`config.mk`:
```
export PLATFORM = ihp-sg13g2
export DESIGN_NAME = mem_port_arbiter_flat
export DESIGN_NICKNAME = d
export VERILOG_FILES = /design/src/rtl/mem_arb_pkg.sv /design/src/rtl/mem_port_arbiter_if.sv /design/src/rtl/mem_arb_perf_cnt.sv /design/src/rtl/mem_port_arbiter.sv /design/src/flat_wrapper.sv
export SDC_FILE = /design/constraint.sdc
export NUM_CORES = 1
export LEC_CHECK = 0
export ABC_AREA = 0
export CAP_MARGIN = 10
export CORE_MARGIN = 25
export CORE_UTILIZATION = 60
export CTS_BUF_LIST = sg13g2_buf_16
export CTS_CLUSTER_SIZE = 8
export DETAILED_ROUTE_END_ITERATION = 8
export DONT_BUFFER_PORTS = 1
export GPL_ROUTABILITY_DRIVEN = 0
export PLACE_DENSITY = 0.79
export RECOVER_POWER = 25
export SETUP_SLACK_MARGIN = 0.2
export SLEW_MARGIN = 40
export SYNTH_ARGS = -nofsm -noshare
export SYNTH_HDL_FRONTEND = slang
export SYNTH_HIERARCHICAL = 1
export SYNTH_SLANG_ARGS = --single-unit
```
`constraint.sdc`:
```
create_clock -name CLK -period 1.8 [get_ports CLK]
set_input_delay 0.18 -clock CLK [delete_from_list [all_inputs] [get_ports CLK]]
set_output_delay 0.18 -clock CLK [all_outputs]
set_load 0.02 [all_outputs]
```
`src/rtl/mem_arb_pkg.sv`:
```
// Shared types and constants for the fetch/data memory port arbiter.
package mem_arb_pkg;

  // Largest supported memory read latency and the width of the wait counter.
  localparam int MEM_LAT_MAX = 15;
  localparam int CNT_W       = 4;

  typedef enum logic [1:0] {
    IDLE = 2'd0,
    WAIT = 2'd1,
    RESP = 2'd2
  } arb_state_e;

  typedef enum logic {
    OWN_IF = 1'b0,
    OWN_DM = 1'b1
  } owner_e;

endpackage

```
`src/rtl/mem_port_arbiter_if.sv`:
```
// Fetch port, data port and memory bus of the unified-memory arbiter.
//
// Handshake: a requester raises *_req with stable address/data and holds it
// until the matching *_ack pulses for exactly one cycle; *_rdata is only
// meaningful in that ack cycle. The memory side gets one mem_en cycle per
// access and returns the word on mem_rdata MEM_LAT clock edges later.
interface mem_port_arbiter_if #(
  parameter int ADDR_W = 32,
  parameter int DATA_W = 32
);

  logic              if_req;
  logic [ADDR_W-1:0] if_addr;
  logic [DATA_W-1:0] if_rdata;
  logic              if_ack;
  logic              if_stall;

  logic              dm_req;
  logic              dm_we;
  logic [ADDR_W-1:0] dm_addr;
  logic [DATA_W-1:0] dm_wdata;
  logic [DATA_W-1:0] dm_rdata;
  logic              dm_ack;
  logic              dm_stall;

  logic              mem_en;
  logic              mem_we;
  logic [ADDR_W-1:0] mem_addr;
  logic [DATA_W-1:0] mem_wdata;
  logic [DATA_W-1:0] mem_rdata;

  // Arbiter view.
  modport slave (
    input  if_req, if_addr, dm_req, dm_we, dm_addr, dm_wdata, mem_rdata,
    output if_rdata, if_ack, if_stall, dm_rdata, dm_ack, dm_stall,
    output mem_en, mem_we, mem_addr, mem_wdata
  );

  // Pipeline stages plus memory view.
  modport master (
    output if_req, if_addr, dm_req, dm_we, dm_addr, dm_wdata, mem_rdata,
    input  if_rdata, if_ack, if_stall, dm_rdata, dm_ack, dm_stall,
    input  mem_en, mem_we, mem_addr, mem_wdata
  );

endinterface

```
`src/rtl/mem_arb_perf_cnt.sv`:
```
// 16-bit saturating event counter, synchronous active-low reset.
module mem_arb_perf_cnt (
  input  logic        CLK,
  input  logic        RST,
  input  logic        i_inc,
  output logic [15:0] o_count
);

  logic [15:0] r_count;

  // Count events, sticking at all-ones; cleared only by reset.
  always_ff @(posedge CLK) begin
    if (!RST) begin
      r_count <= 16'h0000;
    end else if (i_inc && (r_count != 16'hFFFF)) begin
      r_count <= r_count + 16'h0001;
    end
  end

  assign o_count = r_count;

endmodule

```
`src/rtl/mem_port_arbiter.sv`:
```
// Arbiter sharing one single-port unified memory between IF and MEM stages.
// Data accesses always win over fetches (the MEM instruction is older).
// Optional conflict counter: define MEM_PORT_ARBITER_PERF_EN.
module mem_port_arbiter
  import mem_arb_pkg::*;
#(
  parameter int ADDR_W  = 32,
  parameter int DATA_W  = 32,
  parameter int MEM_LAT = 2
) (
  input  logic               CLK,
  input  logic               RST,
  mem_port_arbiter_if.slave  bus,
  output logic [15:0]        perf_conflicts,
  output arb_state_e         o_dbg_state
);

  // Latency clamped into the supported 1..MEM_LAT_MAX range.
  localparam int LAT_C = (MEM_LAT > MEM_LAT_MAX) ? MEM_LAT_MAX :
                         ((MEM_LAT < 1) ? 1 : MEM_LAT);
  localparam logic [CNT_W-1:0] LAT_M1 = CNT_W'(LAT_C - 1);

  arb_state_e        r_state;
  logic [CNT_W-1:0]  r_cnt;
  owner_e            r_owner;
  logic              r_we;
  logic [DATA_W-1:0] r_if_rdata;
  logic [DATA_W-1:0] r_dm_rdata;

  arb_state_e        w_state_next;
  logic [CNT_W-1:0]  w_cnt_next;
  owner_e            w_owner_next;
  logic              w_we_next;
  logic              w_issue_dm;
  logic              w_issue_if;
  logic              w_enter_resp;
  logic [ADDR_W-1:0] w_addr;

  // Issue only from IDLE and never while reset is held, so mem_* stay 0 in reset.
  assign w_issue_dm   = RST && (r_state == IDLE) && bus.dm_req;
  assign w_issue_if   = RST && (r_state == IDLE) && !bus.dm_req && bus.if_req;
  assign w_enter_resp = (w_state_next == RESP);

  // State register; the read word is sampled on the edge that moves into RESP.
  always_ff @(posedge CLK) begin
    if (!RST) begin
      r_state    <= IDLE;
      r_cnt      <= '0;
      r_owner    <= OWN_IF;
      r_we       <= 1'b0;
      r_if_rdata <= '0;
      r_dm_rdata <= '0;
    end else begin
      r_state <= w_state_next;
      r_cnt   <= w_cnt_next;
      r_owner <= w_owner_next;
      r_we    <= w_we_next;
      if (w_enter_resp) begin
        if (w_owner_next == OWN_DM) begin
          r_dm_rdata <= w_we_next ? '0 : bus.mem_rdata;
        end else begin
          r_if_rdata <= w_we_next ? '0 : bus.mem_rdata;
        end
      end
    end
  end

  // Next-state logic: IDLE issues, WAIT counts down, RESP always returns to IDLE.
  always_comb begin
    w_state_next = r_state;
    w_cnt_next   = r_cnt;
    w_owner_next = r_owner;
    w_we_next    = r_we;
    case (r_state)
      IDLE: begin
        if (w_issue_dm || w_issue_if) begin
          w_owner_next = w_issue_dm ? OWN_DM : OWN_IF;
          w_we_next    = w_issue_dm && bus.dm_we;
          if ((w_issue_dm && bus.dm_we) || (LAT_C == 1)) begin
            w_state_next = RESP;
            w_cnt_next   = '0;
          end else begin
            w_state_next = WAIT;
            w_cnt_next   = LAT_M1;
          end
        end
      end
      WAIT: begin
        w_cnt_next = r_cnt - CNT_W'(1);
        if (r_cnt == CNT_W'(1)) begin
          w_state_next = RESP;
        end
      end
      RESP: begin
        w_state_next = IDLE;
      end
      default: begin
        w_state_next = IDLE;
      end
    endcase
  end

  // Output logic: memory strobes in the issue cycle, acks in RESP for the owner.
  always_comb begin
    w_addr = '0;
    if (w_issue_dm) begin
      w_addr = bus.dm_addr;
    end else if (w_issue_if) begin
      w_addr = bus.if_addr;
    end
    bus.mem_en    = w_issue_dm || w_issue_if;
    bus.mem_we    = w_issue_dm && bus.dm_we;
    bus.mem_addr  = w_addr;
    bus.mem_wdata = w_issue_dm ? bus.dm_wdata : '0;
    bus.if_ack    = (r_state == RESP) && (r_owner == OWN_IF);
    bus.dm_ack    = (r_state == RESP) && (r_owner == OWN_DM);
    bus.if_stall  = bus.if_req && !bus.if_ack;
    bus.dm_stall  = bus.dm_req && !bus.dm_ack;
  end

  assign bus.if_rdata = r_if_rdata;
  assign bus.dm_rdata = r_dm_rdata;
  assign o_dbg_state  = r_state;

`ifdef MEM_PORT_ARBITER_PERF_EN
  logic w_dm_busy;
  logic w_conflict;

  // A waiting fetch is blocked whenever data is being issued or owns the memory.
  assign w_dm_busy  = (r_state == IDLE) ? w_issue_dm : (r_owner == OWN_DM);
  assign w_conflict = bus.if_req && w_dm_busy;

  mem_arb_perf_cnt u_perf_cnt (
    .CLK     (CLK),
    .RST     (RST),
    .i_inc   (w_conflict),
    .o_count (perf_conflicts)
  );
`else
  assign perf_conflicts = 16'h0000;
`endif

endmodule

```
`src/flat_wrapper.sv`:
```
// flat-port wrapper written by rule: the top's interface ports become plain ports
module mem_port_arbiter_flat import mem_arb_pkg::*;
#(
  parameter int ADDR_W  = 32,
  parameter int DATA_W  = 32,
  parameter int MEM_LAT = 2
)
  (CLK, RST, perf_conflicts, o_dbg_state, bus_if_req, bus_if_addr, bus_dm_req, bus_dm_we, bus_dm_addr, bus_dm_wdata, bus_mem_rdata, bus_if_rdata, bus_if_ack, bus_if_stall, bus_dm_rdata, bus_dm_ack, bus_dm_stall, bus_mem_en, bus_mem_we, bus_mem_addr, bus_mem_wdata);
  mem_port_arbiter_if #(.ADDR_W(ADDR_W), .DATA_W(DATA_W)) bus_i ();
  input  logic CLK;
  input  logic RST;
  output logic [15:0] perf_conflicts;
  output arb_state_e o_dbg_state;
  input wire logic [$bits(bus_i.if_req)-1:0] bus_if_req;
  input wire logic [$bits(bus_i.if_addr)-1:0] bus_if_addr;
  input wire logic [$bits(bus_i.dm_req)-1:0] bus_dm_req;
  input wire logic [$bits(bus_i.dm_we)-1:0] bus_dm_we;
  input wire logic [$bits(bus_i.dm_addr)-1:0] bus_dm_addr;
  input wire logic [$bits(bus_i.dm_wdata)-1:0] bus_dm_wdata;
  input wire logic [$bits(bus_i.mem_rdata)-1:0] bus_mem_rdata;
  output wire logic [$bits(bus_i.if_rdata)-1:0] bus_if_rdata;
  output wire logic [$bits(bus_i.if_ack)-1:0] bus_if_ack;
  output wire logic [$bits(bus_i.if_stall)-1:0] bus_if_stall;
  output wire logic [$bits(bus_i.dm_rdata)-1:0] bus_dm_rdata;
  output wire logic [$bits(bus_i.dm_ack)-1:0] bus_dm_ack;
  output wire logic [$bits(bus_i.dm_stall)-1:0] bus_dm_stall;
  output wire logic [$bits(bus_i.mem_en)-1:0] bus_mem_en;
  output wire logic [$bits(bus_i.mem_we)-1:0] bus_mem_we;
  output wire logic [$bits(bus_i.mem_addr)-1:0] bus_mem_addr;
  output wire logic [$bits(bus_i.mem_wdata)-1:0] bus_mem_wdata;
  assign bus_i.if_req = bus_if_req;
  assign bus_i.if_addr = bus_if_addr;
  assign bus_i.dm_req = bus_dm_req;
  assign bus_i.dm_we = bus_dm_we;
  assign bus_i.dm_addr = bus_dm_addr;
  assign bus_i.dm_wdata = bus_dm_wdata;
  assign bus_i.mem_rdata = bus_mem_rdata;
  assign bus_if_rdata = bus_i.if_rdata;
  assign bus_if_ack = bus_i.if_ack;
  assign bus_if_stall = bus_i.if_stall;
  assign bus_dm_rdata = bus_i.dm_rdata;
  assign bus_dm_ack = bus_i.dm_ack;
  assign bus_dm_stall = bus_i.dm_stall;
  assign bus_mem_en = bus_i.mem_en;
  assign bus_mem_we = bus_i.mem_we;
  assign bus_mem_addr = bus_i.mem_addr;
  assign bus_mem_wdata = bus_i.mem_wdata;
  mem_port_arbiter #(.ADDR_W(ADDR_W), .DATA_W(DATA_W), .MEM_LAT(MEM_LAT)) u_core (.CLK(CLK), .RST(RST), .bus(bus_i), .perf_conflicts(perf_conflicts), .o_dbg_state(o_dbg_state));
endmodule
```
# [Word level (Yosys, flattened, before mapping)]
# Index checks and enable logic that the tools add are counted.
[classes] add_sub_neg=1 eq_ne=5 muxes=16 n_bitwise=2 n_reduce_logical=18
[op_table] cell="$mux 32" n=4
[op_table] cell="$logic_and 1x1->1" n=9
[op_table] cell="$pmux 4 s2" n=1
[op_table] cell="$mux 1" n=6
[op_table] cell="$mux 2" n=3
[op_table] cell="$reduce_and 2->1" n=3
[op_table] cell="$eq 2x2->1 const B" n=2
[op_table] cell="$eq 4x1->1 const B" n=1
[op_table] cell="$mux 4" n=1
[op_table] cell="$pmux 2 s2" n=1
[op_table] cell="$sub 4x1->4 const B" n=1
[op_table] cell="$logic_not 1->1" n=3
[op_table] cell="$eq 2x1->1 const B" n=1
[op_table] cell="$logic_not 2->1" n=1
[op_table] cell="$ne 2x2->1 const B" n=1
[op_table] cell="$not 1->1" n=2
[op_table] cell="$reduce_bool 2->1" n=1
[op_table] cell="$logic_or 1x1->1" n=1
[word_totals] regBits=72 output_inout_bits=152

# [Logic depth before layout (Yosys ltp)]
# Gate-level depths: netlist of the first run.
[logic_depth] depth_word=9 depth_mapped=7 mapped_depth_nobuf=4

# [Worst setup path before layout of the first run]
# No wires, ideal clock.
[synth_timing] path_type="register to output" startpoint="register u_core.r_state[0], in the netlist u_core/o_dbg_state[0]" endpoint="output port bus_mem_addr[10]" arrival_ps=964 setup_slack_ps=656 stages_incl_launch_ff=7 n_path_buf=3 cell_sequence="dfrbpq_1 buf_8 nor2_2 nand4_1 buf_1 buf_1 o21ai_1"
[synth_between] elab_chain_cells=6 elab_cells_between_ends=7 classes_between="mux: 2; reduce/logical: 5"
[synth_lines] element="from (decl)" line_no="mem_port_arbiter.sv:23" rtl="arb_state_e r_state;"
[synth_lines] element="from (signal assigned)" line_no="mem_port_arbiter.sv:54" rtl="r_state <= w_state_next;"
[synth_lines] element="$logic_not 2->1 *" line_no="mem_port_arbiter.sv:40, mem_port_arbiter.sv:41"
[synth_lines] element="$logic_and 1x1->1 *" line_no="mem_port_arbiter.sv:40, mem_port_arbiter.sv:41"
[synth_lines] element="$logic_and 1x1->1 (2 in series)" line_no="mem_port_arbiter.sv:41" rtl="assign w_issue_if = RST && (r_state == IDLE) && !bus.dm_req && bus.if_req;"
[synth_lines] element="$mux 32" line_no="mem_port_arbiter.sv:108" rtl="end else if (w_issue_if) begin"
[synth_lines] element="$mux 32 *" line_no="mem_port_arbiter.sv:106" rtl="if (w_issue_dm) begin"
[synth_lines] element="to (decl)" line_no="flat_wrapper.sv:29" rtl="output wire logic [$bits(bus_i.mem_addr)-1:0] bus_mem_addr;"
# Every way passes the cells marked *; elsewhere a longest branch is shown, timed or not.

# [Worst setup path after layout of the first run]
[layout_timing] startpoint="register u_core.r_state[0], in the netlist u_core/o_dbg_state[0]" endpoint="output port bus_mem_wdata[21]"
[layout_between] elab_chain_cells=4
[layout_lines] element="$logic_not 2->1" line_no="mem_port_arbiter.sv:40" rtl="assign w_issue_dm = RST && (r_state == IDLE) && bus.dm_req;"
[layout_lines] element="$logic_and 1x1->1 (2 in series)" line_no="mem_port_arbiter.sv:40"
[layout_lines] element="$mux 32" line_no="mem_port_arbiter.sv:114" rtl="bus.mem_wdata = w_issue_dm ? bus.dm_wdata : '0;"
[layout_lines] element="to (decl)" line_no="flat_wrapper.sv:30" rtl="output wire logic [$bits(bus_i.mem_wdata)-1:0] bus_mem_wdata;"
# No other way between the ends.

==> results of run 1 <==
[Yosys cell counts (all sizes together) (2+ instances only)]
cell type / number / area share
nand4: 3 / 0.0038
a21oi: 68 / 0.072
mux2: 64 / 0.13
o21ai: 39 / 0.041
inv: 39 / 0.025
nand3: 35 / 0.037
nor2: 6 / 0.0055
or2: 2 / 0.0021
nor2b: 4 / 0.0051
dfrbpq: 72 / 0.41
nand2: 34 / 0.029
buf: 73 / 0.099
nand3b: 34 / 0.050
nor4: 3 / 0.0038
a21o: 3 / 0.0044
and2: 70 / 0.074
[critical path, stage by stage, from the launching register on]
cell and delay [ps]:
dfrbpq_1 180, nor2_2 120, and2_2 150, buf_8 80
buf_2 100, buf_1 120, buf_1 150, and2_1 180
[registers in the layout, indices dropped and copies added, names as in the netlist]
name	count
u_core/r_owner	1
u_core/bus.if_rdata	32
u_core/r_we	1
u_core/bus.dm_rdata	32
u_core/o_dbg_state	2
u_core/r_cnt	4
[repair_timing]
action,in CTS,in global routing
gates resized for setup,0,3
setup buffers,1,1
setup endpoints to repair,3,20
pin swaps,1,0
cloned,0,0
[stage by stage]
stage	power (mW)	area, um2
after floorplan	3.069	9241
after global placement	3.164	9136
after detailed placement	3.189	9136
after CTS	5.122	9957
after global routing	5.285	9970
final	5.119	9970
[routing by layer]
metal,global-route usage,vias up,share of wire
Metal2,0.2465,1955,0.48
Metal4,0,0,0.018
Metal3,0.1781,94,0.51
Metal1,-,2065,-
Metal5,0,-,0
[final timing paths]
kind	start	endpoint
hold reg to reg	u_core/r_cnt[2]	u_core/r_cnt[2]
hold / removal	bus_dm_we	u_core/r_cnt[0]
setup / recovery	u_core/o_dbg_state[0]	bus_mem_wdata[21]
setup reg to reg	u_core/o_dbg_state[0]	u_core/bus.if_rdata[7]
[cells by family (layout without fill, tap and decap cells)]
logic type,after synthesis,count (layout),share of synthesized area
compound gates,111,111,0.1188
buf+inv,112,157,0.1232
flops,72,72,0.4093
mux,64,64,0.1348
other cells,2,88,0.001685
simple gates,193,193,0.2123
[area by class of cell]
class | instances | area, um2 | share of cell area
clock buffers | 17 | 771.1 | 0.07734
clock inverters | 8 | 43.55 | 0.004368
inverters | 39 | 212.3 | 0.02129
multi-input cells | 368 | 4015 | 0.4027
flip-flops and latches | 72 | 3527 | 0.3538
tie cells | 88 | 638.7 | 0.06406
repair buffers | 93 | 762.0 | 0.07643
[power groups by stage]
stage | clock network (mW) | logic [mW] | registers (mW)
floorplan | 0 | 0.707 | 2.36
global placement | 0 | 0.782 | 2.38
detailed placement | 0 | 0.804 | 2.39
CTS | 1.94 | 0.812 | 2.37
global route | 2.00 | 0.910 | 2.38
finish | 1.92 | 0.830 | 2.37
==> summary.md, run 1 <==
| Metric | Value |
|---|---|
| Outcome | finished, violations left |
| Failing checks | max-fanout violations |
| Port bufs | 0 |
| Min-Delay Path Class | in -> reg |
| Layout Nets | 812 |
| Setup ws final | 335.5 ps |
| Fin Setup TNS | 0 ps |
| RSZ-0062 raised after global routing | false |
| Most frequent cells in the layout | dfrbpq_1 (72), tiehi (72), and2_1 (69) |
| H-tree levels | 4 |
| Syn Std Cell Area | 0.008617 mm2 |
| Dpl cells | 658 |
| Drt pass-1 iters | 4 |
| Synthesis-stage register bit count | 72 |
| Initial antenna violation count | 0 |
| Skew-Pair Late Insertion Delay | 210 ps |
| Io pins | 285 |
| Register area share after synthesis | 0.4093 |
| Reg2reg setup slack | 350 ps |
| Number of buffers created by CTS | 17 |
| Core area | 0.01395 mm2 |
| Metal3 Routed Length | 11.69 mm |
| CP Capture Type | primary output |
| R2R depth | 7 |
| Synth Instances | 554 |
| Final worst-path cycle share | 0.8136 |
| Hold buffers post-CTS | 0 |
| Clock skew | 9.682 ps |
| Final hold viol count | 0 |
| Maxcap violations | 0 |
| Tapcell Cnt | 0 |
| Crit Path Max Fanout | 8 |
| Clock Sink Count | 72 |
| Least-Margin Pin Slew | 256.0 ps |
| DIE HEIGHT | 169.8 um |
| DRC Markers | 0 |
| Via count | 4114 |
| WL/cell | 33.78 um |
| WP data arrival | 1280 ps |
| Die area | 0.02884 mm2 |
| Flop pwr share | 0.462 |
| Routed WL | 23.14 mm |
| DP HPWL | 19.34 mm |
| Num rows | 31 |
| Synth Flop Type | dfrbpq_1 |
| Syn_area_per_cell | 15.55 um2 |
| Fmax | 682.8 MHz |
| WL Metal4 | 408 um |
| Final Util | 0.7148 |
| Data required time of the worst path | 1620 ps |
| Worst Setup Path Type | reg -> out |
| Slew margin rel. | 0.8979 |
| Setup WS pre-CTS | 347.5 ps |
| Final ANT Viol Nets | 0 |
| GRT overflow | 0 |
| Initial drt markers | 218 |
| Synth cell types | 27 |
| Clock network power share | 0.375 |
| Final worst path period need | 1464 ps |
| Root Buffer | buf_16 |
| CTS tree | done |
| Syn. warnings | 4 |
| Psw | 1.158 mW |
| P_leak | 315.9 nW |
| Max-fanout violation count | 1 |
| Largest net degree at the start of global routing | 106 |
| Reg clk slew, reported paths | 20 ps |
| Sw Share | 0.2263 |
| Total GRT Usage | 0.1044 |
| Clock Path Buffers | 2 |
| Die width | 169.8 um |
| Final Non-Filler Cells | 685 |
| Endpoints failing setup | 0 |
| Area Growth Syn to Fin | 15.71% |
| Hold path cells | 1 |
| Hold slack | 64.81 ps |
| First-pass GRT wire length | 33.17 mm |
| Logic gate share of total power | 0.162 |
| # fillers | 627 |
| Final Max Slew Viols | 0 |
| Fraction of layout instances using a drive strength above 1 | 0.08905 |
| Vias in the first global route | 4114 |
| Worst setup SP type | flop |
| P_int | 3.961 mW |
| Pwr dens | 513.5 mW/mm2 |
| Initial core utilization | 0.6177 |
| Vias/cell | 6.006 |
| Number of antenna cells inserted | 0 |
| Metal2 WL | 11.04 mm |
| Peak VDD IR | 12700 uV |
(Power assumes the default switching activity.)
==> run 2, diff against run 1 <==
--- a/config.mk
+++ b/config.mk
@@ -8,7 +8,7 @@
 export ABC_AREA = 0
 export CAP_MARGIN = 10
 export CORE_MARGIN = 25
-export CORE_UTILIZATION = 60
+export CORE_UTILIZATION = 57
 export CTS_BUF_LIST = sg13g2_buf_16
 export CTS_CLUSTER_SIZE = 8
 export DETAILED_ROUTE_END_ITERATION = 8
==> constraint.sdc (replaced) <==
create_clock -name CLK -period 1.2 [get_ports CLK]
set_input_delay 0.12 -clock CLK [delete_from_list [all_inputs] [get_ports CLK]]
set_output_delay 0.12 -clock CLK [all_outputs]
set_load 0.02 [all_outputs]
==> run 2 against run 1 <==
Against the previous run: the flow finishes with violations (max-fanout violations, negative setup slack); clock power grew 54%; core utilization is 6.7 points higher; wire length is 8.2% higher; non-clock buffer count rose by 38; die area increased by 3.7%; via count grew 6.4%; clock skew shrank 2.4 ps; critical endpoint is now u_core/o_dbg_state[1].
==> summary.md, run 2 (synthesis results as in run 1) <==
| Metric | Value |
|---|---|
| Initial drt markers | 346 (was 218) |
| Routed WL | 25.03 mm (was 23.14 mm) |
| Critical Path Most Common Cell | buf_1 (unchanged) |
| Final worst path period need | 1291 ps |
| Root Buffer | buf_16 (unchanged) |
| Die area | 0.02991 mm2 (was 0.02884 mm2) |
| Endpoints failing setup | 54 (was 0) |
| RSZ-0062 raised after global routing | true (was false) |
| CTS tree | done (unchanged) |
| Outcome | finished, violations left (unchanged) |
| R2R depth | 12 (was 7) |
| Area Growth Syn to Fin | 34.34% (was 15.71%) |
| DP HPWL | 19.11 mm (was 19.34 mm) |
| Data required time of the worst path | 1280 ps (was 1620 ps) |
| Die width | 173.0 um (was 169.8 um) |
| Most frequent cells in the layout | tiehi (72), dfrbpq_1 (70), mux2_1 (64) (was dfrbpq_1 (72), tiehi (72), and2_1 (69)) |
| RR Startpoint | u_core/o_dbg_state[1] (was u_core/o_dbg_state[0]) |
| CP Capture Type | flop (was primary output) |
| Reg clk slew, reported paths | 20 ps (about the same) |
| Worst Setup Path Type | reg -> reg (was reg -> out) |
| Setup WS pre-CTS | 54.27 ps (was 347.5 ps) |
| Slew margin rel. | 0.8707 (was 0.8979) |
| Final Max Slew Viols | 0 (unchanged) |
| Via count | 4378 (was 4114) |
| Reg2reg setup slack | -90 ps (was 350 ps) |
| Crit Reg-Reg Endpoint | u_core/o_dbg_state[1] (was u_core/bus.if_rdata[7]) |
| Hold wc startpoint | RST (was bus_dm_we) |
| Drt pass-1 iters | 5 (was 4) |
| Metal2 WL | 13.32 mm (was 11.04 mm) |
| Metal3 Routed Length | 10.81 mm (was 11.69 mm) |
| Pwr dens | 741.5 mW/mm2 (was 513.5 mW/mm2) |
| Layout Nets | 850 (was 812) |
| Min-Delay Path Class | in -> reg (unchanged) |
| Worst path max stage delay | 190 ps (was 180 ps) |
| Commonest non-fill, non-tap cell in the layout | tiehi |
| WL/cell | 34.29 um (was 33.78 um) |
| Initial core utilization | 0.5820 (was 0.6177) |
| Design area | 0.01158 mm2 (was 0.009970 mm2) |
| Total GRT Usage | 0.1074 (was 0.1044) |
| Skew-Pair Late Insertion Delay | 210 ps (about the same) |
| Least-Margin Pin Slew | 324.3 ps (was 256.0 ps) |
| Initial antenna violation count | 0 (unchanged) |
| DIE HEIGHT | 173.0 um (was 169.8 um) |
| Number of buffers created by CTS | 17 (unchanged) |
| DRC Markers | 0 (unchanged) |
| Vias in the first global route | 4358 (was 4114) |
| H-tree levels | 4 (unchanged) |
| Worst path cell trace | nor2_2, buf_1, buf_1, buf_1, buf_1, buf_2, nand3_1, buf_1, buf_1, buf_1, buf_2, a21oi_2 (was nor2_2, and2_2, buf_8, buf_2, buf_1, buf_1, and2_1) |
| Failing checks | max-fanout violations, negative setup slack (was max-fanout violations) |
| Fraction of layout instances using a drive strength above 1 | 0.2247 (was 0.08905) |
| Final hold viol count | 0 (unchanged) |
| Hold buffers post-CTS | 0 (unchanged) |
| Max-fanout violation count | 1 (unchanged) |
| Clock Sink Count | 72 (unchanged) |
| Worst setup SP type | flop (unchanged) |
| Hold EP | u_core/r_cnt[2] (was u_core/r_cnt[0]) |
| Fmax | 774.8 MHz |
| Hold path cells | 2 (was 1) |
| Final ANT Viol Nets | 0 (unchanged) |
| Setup ws final | -90.61 ps (was 335.5 ps) |
| Peak VDD IR | 15020 uV (was 12700 uV) |
| Clock Path Buffers | 2 (unchanged) |
| Num rows | 32 (was 31) |
| Maxcap violations | 0 (unchanged) |
| P_leak | 319.9 nW (was 315.9 nW) |
| Io pins | 285 (unchanged) |
| WP data arrival | 1370 ps (was 1280 ps) |
| Crit-path slowest cell | dfrbpq_2 (was dfrbpq_1) |
| GRT overflow | 0 (unchanged) |
| Clock skew | 7.250 ps (was 9.682 ps) |
| Core area | 0.01481 mm2 (was 0.01395 mm2) |
| Vias/cell | 5.997 (was 6.006) |
| WL Metal4 | 886 um (was 408 um) |
| Crit Path Max Fanout | 5 (was 8) |
| Number of antenna cells inserted | 0 (unchanged) |
| Largest net degree at the start of global routing | 106 (unchanged) |
| Port bufs | 0 (unchanged) |
| Final worst-path cycle share | 1.076 |
| Tapcell Cnt | 0 (unchanged) |
| Area after DPL | 0.009355 mm2 (was 0.009136 mm2) |
| First-pass GRT wire length | 36.04 mm (was 33.17 mm) |
-- run 2: cell types whose count changed in the layout (fill, tap and decap cells not counted), sizes merged --
cell,change
inv,+7
buf,+38
-- run 2: layout make-up --
type / count / area, um2
flip-flops and latches: 72 / 3531
fillers: 551 / 3230
tie cells: 88 / 638.7
clock buffers: 17 / 771.1
inverters: 39 / 215.9
multi-input cells: 368 / 4180
repair buffers: 131 / 2157
clock inverters: 15 / 81.65
-- run 2: how the worst max path moves through the flow --
stage | start | end | slack, ps | depth (start not counted)
floorplan | u_core/o_dbg_state[0] | bus_mem_addr[11] | 200 | 7
global placement | u_core/o_dbg_state[0] | u_core/bus.if_rdata[16] | 90 | 5
finish | u_core/o_dbg_state[1] | u_core/o_dbg_state[1] | -90 | 12
global route | u_core/o_dbg_state[1] | bus_mem_we | -190 | 9
CTS | u_core/o_dbg_state[1] | bus_mem_addr[24] | -10 | 5
detailed placement | u_core/o_dbg_state[0] | u_core/bus.dm_rdata[16] | 50 | 5
-- run 2: repair_timing --
action	CTS	global route
endpoints found under the setup margin	134	141
setup buffers	28	11
pin swaps	45	22
resized for setup	127	42
-- run 2: report_power, final --
part           switching, mW  internal (mW)
clock                  0.870           2.08
combinational          0.979           1.10
sequential             0.123           3.44
-- run 2: metal layers --
layer | vias to the layer above | track usage | share of wire
Metal1 | 2148 | - | -
Metal2 | 2071 | 0.2725 | 0.53
Metal3 | 157 | 0.1648 | 0.43
Metal4 | 2 | 0.004525 | 0.035
Metal5 | - | 0 | 0.00032
-- run 2: metrics by stage --
stage            util  std cells  TNS [ps]  power, mW  hold WS (ps)
2_1_floorplan       -        640         0      4.623         201.2
3_3_place_gp   0.6319        659         0      4.874         228.3
3_5_place_dp   0.6319        659         0      4.913         237.6
4_1_cts        0.7489        719    -13.08      8.389         10.59
5_1_grt        0.7819        730     -6965      8.857         17.61
6_report       0.7819        730     -1279      8.583         18.72
-- run 2: critical path, delay by kind of cell (launching register included) --
family / cells / cell delay (ps)
buffers and inverters: 9 / 690
AND/OR/NAND/NOR: 2 / 240
flip-flops: 1 / 190
AO/OA/AOI/OAI: 1 / 60
==> run 3, diff against run 2 <==
--- a/config.mk
+++ b/config.mk
@@ -8,7 +8,7 @@
 export ABC_AREA = 0
 export CAP_MARGIN = 10
 export CORE_MARGIN = 25
-export CORE_UTILIZATION = 57
+export CORE_UTILIZATION = 60
 export CTS_BUF_LIST = sg13g2_buf_16
 export CTS_CLUSTER_SIZE = 8
 export DETAILED_ROUTE_END_ITERATION = 8
==> constraint.sdc (replaced) <==
create_clock -name CLK -period 1.6 [get_ports CLK]
set_input_delay 0.16 -clock CLK [delete_from_list [all_inputs] [get_ports CLK]]
set_output_delay 0.16 -clock CLK [all_outputs]
set_load 0.02 [all_outputs]
==> run 3 against run 2 <==
Against the previous run: the flow finishes with violations (max-fanout violations); sequential share of layout area increased by 3.8 points; flip-flop and latch count did not move; sequential power shrank 25%; clock power decreased by 26%; combinational power down 49%; register-to-register slack better by 380 ps; wire length fell by 4.6%; non-clock buffer count is 27 lower; cell area fell by 11%; die area shrank 3.6%; count of clock-buffer cells in the layout unchanged; first-iteration DRC count shrank 7.2%; largest power group unchanged.
==> summary.md, run 3 (synthesis results as in run 1) <==
| Metric | Value |
|---|---|
| Outcome | finished, violations left (unchanged) |
| Failing checks | max-fanout violations (was max-fanout violations, negative setup slack) |
| Initial drt markers | 321 (was 346) |
| DIE HEIGHT | 169.8 um (was 173.0 um) |
| Tapcell Cnt | 0 (unchanged) |
| Routed WL | 23.87 mm (was 25.03 mm) |
| WL/cell | 34.30 um (was 34.29 um) |
| Number of antenna cells inserted | 0 (unchanged) |
| CTS tree | done (unchanged) |
| Fmax | 719.4 MHz |
| CP Capture Type | primary output (was flop) |
| Least-Margin Pin Slew | 237.4 ps (was 324.3 ps) |
| P_leak | 300.3 nW (was 319.9 nW) |
| Flop pwr share | 0.452 (was 0.415) |
| Highest Signal Layer | Metal5 (unchanged) |
| Clock Path Buffers | 2 (unchanged) |
| Clock network power share | 0.369 (was 0.344) |
| Initial core utilization | 0.6177 (was 0.5820) |
| Core area | 0.01395 mm2 (was 0.01481 mm2) |
| Skew-Pair Late Insertion Delay | 210 ps (about the same) |
| Number of buffers created by CTS | 17 (unchanged) |
| Metal3 Routed Length | 11.82 mm (was 10.81 mm) |
| Largest net degree at the start of global routing | 106 (unchanged) |
| Logic gate share of total power | 0.180 (was 0.242) |
| Commonest non-fill, non-tap cell in the layout | tiehi (unchanged) |
| Worst Setup Path Type | reg -> out (was reg -> reg) |
| Max-fanout violation count | 1 (unchanged) |
| Reg clk slew, reported paths | 20 ps (about the same) |
| Die area | 0.02884 mm2 (was 0.02991 mm2) |
| Data required time of the worst path | 1440 ps (was 1280 ps) |
| Final ANT Viol Nets | 0 (unchanged) |
| Port bufs | 0 (unchanged) |
| Min-Delay Path Class | in -> reg (unchanged) |
| Hold buffers post-CTS | 0 (unchanged) |
| P_int | 4.556 mW (was 6.611 mW) |
| Initial antenna violation count | 0 (unchanged) |
| Via count | 4255 (was 4378) |
| Final Max Slew Viols | 0 (unchanged) |
| Clock skew | 4.272 ps (was 7.250 ps) |
| Pwr dens | 574.3 mW/mm2 (was 741.5 mW/mm2) |
| Fin Setup TNS | 0 ps (was -1279 ps) |
| # fillers | 624 (was 551) |
| Io pins | 285 (unchanged) |
| Num rows | 31 (was 32) |
| Peak VDD IR | 7339 uV (was 15020 uV) |
| Endpoints failing setup | 0 (was 54) |
| Die width | 169.8 um (was 173.0 um) |
| DRC Markers | 0 (unchanged) |
| Maxcap violations | 0 (unchanged) |
| Final worst path period need | 1390 ps |
| Crit Path Max Fanout | 5 (unchanged) |
| Vias in the first global route | 4103 (was 4358) |
| GRT overflow | 0 (unchanged) |
| Most frequent cells in the layout | tiehi (72), dfrbpq_1 (70), a21oi_1 (68) (was tiehi (72), dfrbpq_1 (70), mux2_1 (64)) |
| Psw | 1.346 mW (was 1.972 mW) |
| Sw Share | 0.2280 (was 0.2298) |
| DP HPWL | 19.37 mm (was 19.11 mm) |
| Metal2 WL | 11.45 mm (was 13.32 mm) |
| WP data arrival | 1230 ps (was 1370 ps) |
| Final hold viol count | 0 (unchanged) |
| Root Buffer | buf_16 (unchanged) |
| First-pass GRT wire length | 33.45 mm (was 36.04 mm) |
| Total GRT Usage | 0.1060 (was 0.1074) |
| Area Growth Syn to Fin | 19.29% (was 34.34%) |
| Hold slack | 37.16 ps (was 18.72 ps) |
| RSZ-0062 raised after global routing | true (unchanged) |
| H-tree levels | 4 (unchanged) |
| Slew margin rel. | 0.9053 (was 0.8707) |
| Clock Sink Count | 72 (unchanged) |
| Worst setup SP type | flop (unchanged) |
| Vias/cell | 6.114 (was 5.997) |
| Fraction of layout instances using a drive strength above 1 | 0.1351 (was 0.2247) |
| Final worst-path cycle share | 0.8688 |
| WL Metal4 | 592 um (was 886 um) |
| Layout Nets | 823 (was 850) |
| Drt pass-1 iters | 4 (was 5) |
==> run 3: changes by cell type in the layout (fill, tap and decap cells not counted), moves of 3 or more <==
cell	previous run	this run
inv_1	52	47
a21oi_1	55	68
and2_2	35	9
a21oi_2	13	0
buf_2	33	50
buf_1	44	41
buf_16	30	18
buf_8	39	9
and2_1	35	61
==> run 3: layout make-up <==
class | instances | area (um2) | share of cell area
Inverter | 39 | 212.3 | 0.02065
Multi-Input combinational cell | 368 | 4030 | 0.3921
Timing Repair Buffer | 104 | 1052 | 0.1024
Tie cell | 88 | 638.7 | 0.06214
Sequential cell | 72 | 3531 | 0.3435
Clock inverter | 8 | 43.55 | 0.004237
Clock buffer | 17 | 771.1 | 0.07502
==> run 3: timing repair <==
item	CTS	global route
setup buffers	5	6
pin swaps	3	7
resized for setup	8	29
endpoints found under the hold margin	0	0
setup endpoints to repair	23	75
==> run 3: metal layers <==
| layer | up-vias | global-route usage |
|---|---|---|
| Metal1 | 2087 | - |
| Metal2 | 2037 | 0.2551 |
| Metal3 | 129 | 0.1771 |
| Metal4 | 2 | 0 |
| Metal5 | - | 0 |
==> run 3: worst paths after layout <==
path / startpoint / end / slack, ps / cells after the start
max: u_core/o_dbg_state[0] / bus_mem_addr[19] / 210 / 7
min: bus_dm_we / u_core/r_cnt[0] / 40 / 1
max reg2reg: u_core/o_dbg_state[1] / u_core/bus.if_rdata[24] / 290 / 6
min reg2reg: u_core/r_cnt[3] / u_core/r_cnt[3] / 340 / 2
==> run 3: power by group through the flow <==
stage	Clock (mW)	Combinational [mW]	Sequential [mW]
finish	2.18	1.06	2.67
global route	2.27	1.14	2.68
CTS	2.20	0.962	2.67
detailed placement	0	0.924	2.69
global placement	0	0.898	2.68
floorplan	0	0.795	2.66
==> run 3: metrics by stage <==
stage	std cells	util	power, mW	setup slack [ps]	instance area (um2)
after floorplan	640	-	3.453	476.4	9241
after global placement	660	0.6597	3.580	312.8	9203
after detailed placement	660	0.6597	3.610	200.4	9203
after CTS	690	0.7228	5.829	178.1	10080
after global routing	696	0.7369	6.087	179.1	10280
final	696	0.7369	5.903	209.9	10280
==> run 3: critical path, stage by stage, from the launching register on <==
cell      delay [ps]
dfrbpq_2         180
nor2_2           110
nand4_1          140
buf_2            140
buf_8            100
buf_8             80
o21ai_1          120
buf_2            150
